===== config.mk =====
export PLATFORM = ihp-sg13g2
export DESIGN_NAME = iram_access_arbiter
export DESIGN_NICKNAME = d
export VERILOG_FILES = /design/src/rtl/iram_access_arbiter_pkg.sv /design/src/rtl/iram_access_arbiter_rr_pick.sv /design/src/rtl/iram_access_arbiter.sv
export SDC_FILE = /design/constraint.sdc
export NUM_CORES = 1
export LEC_CHECK = 0
export ABC_CLOCK_PERIOD_IN_PS = 1600
export BUFFER_PORTS_ARGS = -buffer_cell sg13g2_buf_2
export CAP_MARGIN = 30
export CORE_MARGIN = 20
export CORE_UTILIZATION = 43
export CTS_CLUSTER_DIAMETER = 80
export DETAILED_ROUTE_END_ITERATION = 8
export PLACE_DENSITY = 0.92
export SYNTH_ARGS = -nofsm -noshare
export SYNTH_HDL_FRONTEND = slang
export SYNTH_SLANG_ARGS = --single-unit

===== constraint.sdc =====
create_clock -name clk -period 1.6 [get_ports clk]
set_clock_uncertainty 0.2 [all_clocks]
set_input_delay 0.08 -clock clk [delete_from_list [all_inputs] [get_ports clk]]
set_output_delay 0.08 -clock clk [all_outputs]
set_load 0.05 [all_outputs]

===== src/rtl/iram_access_arbiter_pkg.sv =====
// rtl/iram_access_arbiter_pkg.sv - shared states, requester ids and defaults for the IRAM arbiter
package iram_access_arbiter_pkg;

    localparam int DRAIN_CYCLES_DEF = 3;

    typedef logic [2:0] arb_state_t;

    localparam arb_state_t ST_IDLE   = 3'd0;
    localparam arb_state_t ST_DRAIN  = 3'd1;
    localparam arb_state_t ST_GRANT  = 3'd2;
    localparam arb_state_t ST_RDATA  = 3'd3;
    localparam arb_state_t ST_NEXT   = 3'd4;
    localparam arb_state_t ST_RESUME = 3'd5;

    typedef enum logic {
        REQ_MON = 1'b0,
        REQ_LD  = 1'b1
    } req_id_t;

endpackage


===== src/rtl/iram_access_arbiter_rr_pick.sv =====
// rtl/iram_access_arbiter_rr_pick.sv - two-requester round-robin picker, one-hot grant {ld, mon}
module iram_rr_pick
    import iram_access_arbiter_pkg::*;
(
    input  logic       mon_req,
    input  logic       ld_req,
    input  req_id_t    rr_last,
    output logic [1:0] grant
);

    // On contention the requester that was not served last wins.
    assign grant[0] = mon_req & (~ld_req | (rr_last == REQ_LD));
    assign grant[1] = ld_req & (~mon_req | (rr_last == REQ_MON));

endmodule


===== src/rtl/iram_access_arbiter.sv =====
// rtl/iram_access_arbiter.sv - shares the instruction-RAM port between fetch, UART monitor and boot loader
module iram_access_arbiter
    import iram_access_arbiter_pkg::*;
#(
    parameter int IWIDTH       = 12,
    parameter int DRAIN_CYCLES = DRAIN_CYCLES_DEF
) (
    input  logic              clk,
    input  logic              rst,
    input  logic              cpu_run,
    input  logic              mon_req,
    input  logic              mon_we,
    input  logic [IWIDTH-1:0] mon_adr,
    input  logic [31:0]       mon_wdata,
    output logic              mon_ack,
    output logic [31:0]       mon_rdata,
    input  logic              ld_req,
    input  logic [IWIDTH-1:0] ld_adr,
    input  logic [31:0]       ld_wdata,
    output logic              ld_ack,
    output logic              cpu_halt,
    output logic              rst_pipe,
    output logic              i_read_sel,
    output logic [IWIDTH-1:0] i_ram_radr,
    input  logic [31:0]       i_ram_rdata,
    output logic [IWIDTH-1:0] i_ram_wadr,
    output logic [31:0]       i_ram_wdata,
    output logic              i_ram_wen
);

    localparam logic [3:0] DRAIN_LOAD = 4'(DRAIN_CYCLES - 1);

    arb_state_t state;
    logic [3:0] drain_cnt;
    req_id_t    rr_last;
    logic       done;
    logic       rd_ack_q;
    logic [1:0] grant;
    logic       any_req;
    logic       wr_go;
    logic       rd_go;
    logic       other_pending;

    iram_rr_pick u_pick (
        .mon_req (mon_req),
        .ld_req  (ld_req),
        .rr_last (rr_last),
        .grant   (grant)
    );

    assign any_req = mon_req | ld_req;
    assign wr_go   = (state == ST_GRANT) & (grant[1] | (grant[0] & mon_we));
    assign rd_go   = (state == ST_GRANT) & grant[0] & ~mon_we;
    // The requester just acked is still dropping its req, so only the other one counts.
    assign other_pending = (rr_last == REQ_MON) ? ld_req : mon_req;

    always_ff @(posedge clk or posedge rst) begin
        if (rst) begin
            state     <= ST_IDLE;
            drain_cnt <= 4'd0;
            rr_last   <= REQ_LD;
            done      <= 1'b0;
            rd_ack_q  <= 1'b0;
            mon_rdata <= 32'd0;
        end else begin
            rd_ack_q <= 1'b0;
            case (state)
                ST_IDLE: begin
                    done <= 1'b0;
                    if (any_req) begin
                        if (cpu_run) begin
                            state     <= ST_DRAIN;
                            drain_cnt <= DRAIN_LOAD;
                        end else begin
                            state <= ST_GRANT;
                        end
                    end
                end
                ST_DRAIN: begin
                    if (!any_req) begin
                        state <= ST_RESUME;
                    end else if (drain_cnt == 4'd0) begin
                        state <= ST_GRANT;
                    end else begin
                        drain_cnt <= drain_cnt - 4'd1;
                    end
                end
                ST_GRANT: begin
                    if (grant[1]) begin
                        rr_last <= REQ_LD;
                        done    <= 1'b1;
                        state   <= ST_NEXT;
                    end else if (grant[0]) begin
                        rr_last <= REQ_MON;
                        if (mon_we) begin
                            done  <= 1'b1;
                            state <= ST_NEXT;
                        end else begin
                            state <= ST_RDATA;
                        end
                    end else begin
                        state <= ST_RESUME;
                    end
                end
                ST_RDATA: begin
                    mon_rdata <= i_ram_rdata;
                    rd_ack_q  <= 1'b1;
                    done      <= 1'b1;
                    state     <= ST_NEXT;
                end
                ST_NEXT: begin
                    state <= other_pending ? ST_GRANT : ST_RESUME;
                end
                ST_RESUME: begin
                    state <= ST_IDLE;
                end
                default: begin
                    state <= ST_IDLE;
                end
            endcase
        end
    end

    assign cpu_halt    = (state == ST_DRAIN) | (state == ST_GRANT) |
                         (state == ST_RDATA) | (state == ST_NEXT);
    assign rst_pipe    = (state == ST_RESUME) & done;
    assign i_read_sel  = rd_go | (state == ST_RDATA);
    assign i_ram_radr  = i_read_sel ? mon_adr : '0;
    assign i_ram_wen   = wr_go;
    assign i_ram_wadr  = wr_go ? (grant[1] ? ld_adr : mon_adr) : '0;
    assign i_ram_wdata = wr_go ? (grant[1] ? ld_wdata : mon_wdata) : 32'd0;
    assign mon_ack     = (wr_go & grant[0]) | rd_ack_q;
    assign ld_ack      = wr_go & grant[1];

endmodule


==> flow_summary.toml, run 1 <==
[critical_path]
critical_path_required_ns = 1.32
crit_path_dat_ns = 1.28
delay_of_the_slowest_cell_on_the_worst_path_ns = 0.20
crit_path_cell_trace = "nand2b_2 -> and2_1 -> buf_2 -> buf_4 -> nand2_1 -> a21oi_1 -> buf_2"
cp.buffers_inverters = 3
cp_common_cell = "sg13g2_buf_2"
startpoint_type = "flip-flop"
critPathKind = "flip-flop to output port"
timing.critical_path.to_type = "output port"
crit_path_top_delay_cell = "sg13g2_dfrbpq_2"
path_max_fanout = 8
cp_top_family = "buffers and inverters"

[clock_tree]
clock_buffer_count_from_cts = 9
clock-root-buffer = "sg13g2_buf_4"
cts_tree = "built"
clock_latency_ns = 0.23
cts_max_path_buffers = 2
ctsHtreeMaxLevel = 3
clk_pin_slew_worst_paths_ns = 0.04
clock-sinks = 42

[outcome]
outcome = "completed"

[sta]
hold_viol = 0
worst-slew-pin-transition_ns = 0.261
report.final.setup_viol = 0
drv_slew = 0
fin_hold_ws_ns = 0.0210
period_needed_ns = 1.56
fanout_violations = 0
finalCritPeriodShare_pct = 97.3
clock.fmax_mhz = 642
slew-limit-headroom_pct = 89.6

[floorplanning]
core_area_sq_um = 10700
floorplan.tapcells = 0
die-height_um = 146
die_width_um = 146
boundaryPins = 220
placementRows = 27
die_outline_area_sq_um = 21200
start_util_pct = 44.8

[layout]
final-seq-area_sq_um = 2060
layout.filler_cells = 455
final_nets = 732
area_delta_synth_final_pct = 63.4
drive_gt1_share_pct = 42.8
postLayoutCoreUtil_pct = 73.2
multi_input_comb_area_sq_um = 2380
num_antenna_cells = 0

[power]
max-vdd-ir-drop_mv = 7.42
fin_total_pwr_mw = 5.73
leakagePower_nw = 258
power.density_nw_per_um2 = 729

[synthesis]
postSynthCellCount = 309
synth_seq_area_share_pct = 42.8
synth_warn = 1
ys_seq_elements = 42
postSynthNetCount = 435
ys_dominant_reg_cell = "sg13g2_dfrbpq_1"
synthesis.area_per_instance_sq_um = 15.6
syn_area_sq_um = 4810
netlist-cell-type-count = 30

[drt]
detailroute.via_count = 3389
metal4_length_um = 1010
antenna_left = 0
detailedRoute.firstIterationViolations = 206
detail_route.drc_violations = 0
route.detailed.vias_per_inst = 5.56
drt-pass1-iter-count = 4
drt-total-wl_um = 18300
wl_per_cell_um = 29.9
wl_metal3_um = 8030
drt-metal2-wl_um = 9210

[global_routing]
number_of_antenna_violations_at_the_first_check_in_global_routing = 0
gr-usage-all-layers_pct = 11.0
global_route_wire_length_before_repair_um = 25600
first_global_vias = 3256
grt_start_max_net_pins = 9
grt-ovfl-total = 0

[place]
detailedPlacementHpwl_um = 14000
place_congestion = 0.635
place.port_buffers = 219

[job]
drv.max_cap_violation_count = 0

[hold_path]
worst_hold_path_type = "input pin to async pin"
final cells by class:
| class | instances | share of cell area, % |
|---|---|---|
| clock buffers | 9 | 1.66 |
| inverters | 9 | 0.624 |
| flip-flops and latches | 42 | 26.2 |
| clock inverters | 6 | 0.416 |
| repair buffers | 308 | 40.8 |
| multi-input cells | 236 | 30.3 |
where the power goes:
group	total (mW)	switching (mW)	internal (mW)
combinational	2.95	1.85	1.10
clock	0.463	0.245	0.218
sequential	2.31	0.213	2.09
total	5.73	2.31	3.42
cell usage after synthesis, types with 3 or more instances:
cell             instances  area, sq um
sg13g2_a22oi_1           4         43.4
sg13g2_nand2b_1          3         27.2
sg13g2_buf_2            10         90.7
sg13g2_o21ai_1           6         54.4
sg13g2_nor2b_1          15          136
sg13g2_mux2_1           33          599
sg13g2_nand2_1          93          675
sg13g2_nand3_1           5         45.4
sg13g2_nor3_1            5         45.4
sg13g2_dfrbpq_1         42         2060
sg13g2_a21oi_1          46          417
sg13g2_buf_4             4         58.1
sg13g2_nor2_1            3         21.8
sg13g2_inv_1             9         49.0
sg13g2_a21o_1            3         38.1
sg13g2_and2_1            4         36.3
sg13g2_buf_8             7          165
flip-flops by register name (all words and copies together) (netlist names):
| register | flops |
|---|---|
| mon_rdata | 32 |
| drain_cnt | 4 |
| state | 3 |
| done | 1 |
| rd_ack_q | 1 |
| rr_last | 1 |
kinds of logic (layout without fill, tap and decap cells):
family	Yosys count	in the layout	share of synthesized area [%]
and+or+nand+nor	142	142	24.2
AOI/OAI and AO/OA	60	60	11.8
DFF	42	42	42.8
muxes	33	33	12.5
buffers and inverters	31	332	8.49
xor gates and xnor gates	1	1	0.302
final timing paths:
check | cells past startpoint | from | to | slack, ns
worst max-delay path | 7 | rr_last$_DFFE_PP1P_ | i_ram_wdata[12] | 0.04
worst max register to register | 6 | state[2]$_DFFE_PP0P_ | rr_last$_DFFE_PP1P_ | 0.20
worst min-delay path | 2 | rst | mon_rdata[1]$_DFFE_PP0P_ | 0.02
min in group clk | 5 | ld_req | state[0]$_DFFE_PP0P_ | 0.07
max in group asynchronous | 4 | rst | mon_rdata[31]$_DFFE_PP0P_ | 0.75
worst min register to register | 1 | drain_cnt[3]$_DFFE_PP0P_ | drain_cnt[3]$_DFFE_PP0P_ | 0.10
worst reg2reg max path, stage delays in order, from the launching register on:
cell and delay (ns):
sg13g2_dfrbpq_2 0.21, sg13g2_nand2b_2 0.14, sg13g2_nor2_2 0.09, sg13g2_buf_1 0.11, sg13g2_a21oi_1 0.07, sg13g2_dlygate4sd3_1 0.38
sg13g2_a21oi_1 0.07
routing by layer:
layer	global-route usage, %	vias to the layer above	part of all wire [%]
Metal1	-	1664	-
Metal2	27.8	1569	50
Metal3	16.7	156	44
Metal4	0.779	0	5.5
Metal5	0	-	0
metrics by stage:
stage	TNS (ns)	worst slack, ns	instances	cell area (sq um)
final	0	0.0426	610	7850
after global routing	-0.0432	-0.0417	610	7850
after global placement	0	0.249	545	6740
after detailed placement	0	0.142	545	6740
after CTS	0	0.00463	600	7550
after floorplan	0	0.293	309	4810
layout by cell type (no fill, tap or decap), types with 5 or more instances in the layout:
cell                  netlist  routed
sg13g2_nand3_1              5       5
sg13g2_a21oi_2              0       5
sg13g2_dfrbpq_1            42      40
sg13g2_mux2_1              33      33
sg13g2_nand2_1             93      92
sg13g2_inv_1                9      15
sg13g2_buf_1                0      35
sg13g2_buf_4                4      25
sg13g2_buf_2               10     212
sg13g2_buf_8                7       8
sg13g2_nor2b_1             15      15
sg13g2_a21oi_1             46      41
sg13g2_dlygate4sd3_1        0      37
sg13g2_o21ai_1              6       6
sg13g2_nor3_1               5       5
timing repair:
action / CTS / global route
hold buffers: 37 / 0
setup endpoints to repair: 37 / 58
gates resized for setup: 8 / 41
pin swaps: 1 / 5
hold endpoints to repair: 37 / 0
setup buffers: 3 / 10
(Power assumes the default switching activity.)
==> inputs of run 2 (changes only) <==
Settings changed: BUFFER_PORTS_ARGS -buffer_cell sg13g2_buf_2 to default, CELL_PAD_IN_SITES_DETAIL_PLACEMENT from default to 0, CELL_PAD_IN_SITES_GLOBAL_PLACEMENT from default to 1, CORE_UTILIZATION 43 to 45, DONT_BUFFER_PORTS from default to 1, PLACE_DENSITY 0.92 to default, PLACE_DENSITY_LB_ADDON from default to 0.2.
==> run 2 against run 1 <==
  * Worst hold slack improved by 0.014 ns
  * Highest routed layer is now Metal5
  * Largest cell class is now multi-input gates
  * Core utilization decreased by 4.4 points
  * Register-to-register slack got worse by 0.07 ns
  * Critical path depth unchanged
  * Worst setup slack improved by 0.046 ns
  * Combinational power decreased by 33%
  * Sequential share of layout area increased by 3.3 points
  * Clock power decreased by 1%
  * Fmax increased by 3.0%
  * Non-clock buffer count decreased by 162
==> flow_summary.toml, run 2 (same netlist as run 1, synthesis figures left out) <==
[drt]
wl_per_cell_um = 34.4
wl_metal3_um = 7410
drt-pass1-iter-count = 4
drt-metal2-wl_um = 7660
drt-total-wl_um = 15400
detailedRoute.firstIterationViolations = 120
route.detailed.vias_per_inst = 5.79
detailroute.via_count = 2594
metal4_length_um = 322
antenna_left = 0
detail_route.drc_violations = 0

[place]
place_worst_setup_slack_ns = 0.132
place_congestion = 0.566
detailedPlacementHpwl_um = 12300
place_inst = 385
place.port_buffers = 0

[global_routing]
gr-usage-all-layers_pct = 9.67
first_global_vias = 2641
grt-ovfl-total = 0
number_of_antenna_violations_at_the_first_check_in_global_routing = 0
global_route_wire_length_before_repair_um = 21200
grt_start_max_net_pins = 9

[layout]
largest_register_ff_count = 32
num_antenna_cells = 0
layout.filler_cells = 463
mostFrequentLayoutCell = "sg13g2_nand2_1"
register_with_the_most_flip_flops = "mon_rdata"
stdcell_count = 448
final_nets = 570
area_delta_synth_final_pct = 45.2
reg.largest.list = "mon_rdata x32, drain_cnt x4, state x3"
drive_gt1_share_pct = 24.8
final_cell_mix = "92 x sg13g2_nand2_1, 48 x sg13g2_buf_8, 41 x sg13g2_dlygate4sd3_1"

[power]
power.density_nw_per_um2 = 783
max-vdd-ir-drop_mv = 11.1
leakagePower_nw = 275

[critical_path]
cp_top_family = "buffers and inverters"
r2r_start = "state[0]$_DFFE_PP0P_"
crit_path_cell_trace = "nand2b_2 -> and2_2 -> buf_4 -> buf_2 -> nand2_1 -> a21oi_1 -> buf_8"
critical_path_required_ns = 1.32
critPathKind = "flip-flop to output port"
path_max_fanout = 8
crit_path_top_delay_cell = "sg13g2_dfrbpq_2"
delay_of_the_slowest_cell_on_the_worst_path_ns = 0.21
timing.reg2reg.worst_path_depth = 6
timing.critical_path.depth = 7
crit_start = "rr_last$_DFFE_PP1P_"
crit_reg_reg_endpoint = "state[1]$_DFFE_PP0P_"
timing.critical_path.to_type = "output port"
startpoint_type = "flip-flop"
ff2ff_setup_slack_ns = 0.13
cp.buffers_inverters = 3
crit_path_dat_ns = 1.23
setup.worst_path.end = "i_ram_wdata[28]"

[sta]
slew-limit-headroom_pct = 88.9
fanout_violations = 0
worst-slew-pin-transition_ns = 0.278
report.final.setup_viol = 0
postLayoutSetupSlackWorst_ns = 0.0886
clock.fmax_mhz = 662
finalCritPeriodShare_pct = 94.5
period_needed_ns = 1.51
hold_viol = 0
drv_slew = 0

[floorplanning]
die-height_um = 143
core_area_sq_um = 10100
placementRows = 26
die_width_um = 143
floorplan.tapcells = 0
start_util_pct = 47.4
boundaryPins = 220
die_outline_area_sq_um = 20600

[clock_tree]
clk_pin_slew_worst_paths_ns = 0.05
clock-root-buffer = "sg13g2_buf_4"
clock_latency_ns = 0.22
cts_max_path_buffers = 2
ctsHtreeMaxLevel = 3
cts_tree = "built"
clock_buffer_count_from_cts = 9
clock-sinks = 42

[outcome]
outcome = "completed"

[job]
drv.max_cap_violation_count = 0

[hold_path]
worst_hold_path_type = "input pin to flip-flop"
-- run 2: changes by cell type in the layout (fill, tap and decap cells not counted), sizes merged --
cell         delta
buf           -166
dlygate4sd3     +4
-- run 2: repair_timing --
action                                  4_1_cts  5_1_grt
endpoints found under the setup margin       45       49
gates resized for setup                      10       26
pin swaps                                     1        1
endpoints found under the hold margin        44        0
setup buffers                                 4        3
hold buffers                                 41        0
-- run 2: how the worst min path moves through the flow --
| stage | start | end | slack [ns] | depth (start not counted) |
|---|---|---|---|---|
| global route | ld_req | state[2]$_DFFE_PP0P_ | 0.06 | 4 |
| CTS | mon_req | state[2]$_DFFE_PP0P_ | 0.002 | 4 |
| detailed placement | i_ram_rdata[14] | mon_rdata[14]$_DFFE_PP0P_ | 0.01 | 1 |
| finish | ld_req | state[2]$_DFFE_PP0P_ | 0.03 | 4 |
| global placement | i_ram_rdata[11] | mon_rdata[11]$_DFFE_PP0P_ | 0.01 | 1 |
| floorplan | mon_req | rr_last$_DFFE_PP1P_ | -0.003 | 2 |
-- run 2: metrics by stage --
stage	cell area (sq um)	util (%)	hold slack [ns]	power, mW	TNS (ns)
2_1_floorplan	4810	-	-0.00257	4.27	0
3_3_place_gp	5960	58.7	0.0122	4.80	0
3_5_place_dp	5960	58.7	0.0124	4.83	0
4_1_cts	6860	67.6	0.00180	5.41	0
5_1_grt	6980	68.9	0.0578	5.70	-0.000527
6_report	6980	68.9	0.0347	5.47	0
-- run 2: final cells by class --
type	count	area, sq um	share of cell area, %
Timing Repair Buffer	146	2300	32.9
Clock buffer	9	131	1.87
Multi-Input combinational cell	236	2410	34.5
Sequential cell	42	2060	29.5
Inverter	9	49.0	0.701
Clock inverter	6	32.7	0.468
-- run 2: power by group --
part,switching [mW],internal (mW),total [mW]
Clock,0.238,0.218,0.457
Combinational,1.01,0.970,1.99
Sequential,0.929,2.10,3.03
Total,2.18,3.29,5.47
-- run 2: routing by layer --
layer / track usage [%] / share of wire (%)
Metal5: 0 / 0.18
Metal4: 0.552 / 2.1
Metal3: 15.6 / 48
Metal2: 23.6 / 50
-- run 2: worst register-to-register path, stage delays in order, from the launching register on --
cell and delay (ns):
sg13g2_dfrbpq_1 0.23, sg13g2_buf_1 0.13, sg13g2_buf_1 0.14, sg13g2_nor2_2 0.11
sg13g2_nand3_1 0.08, sg13g2_dlygate4sd3_1 0.39, sg13g2_a22oi_1 0.07
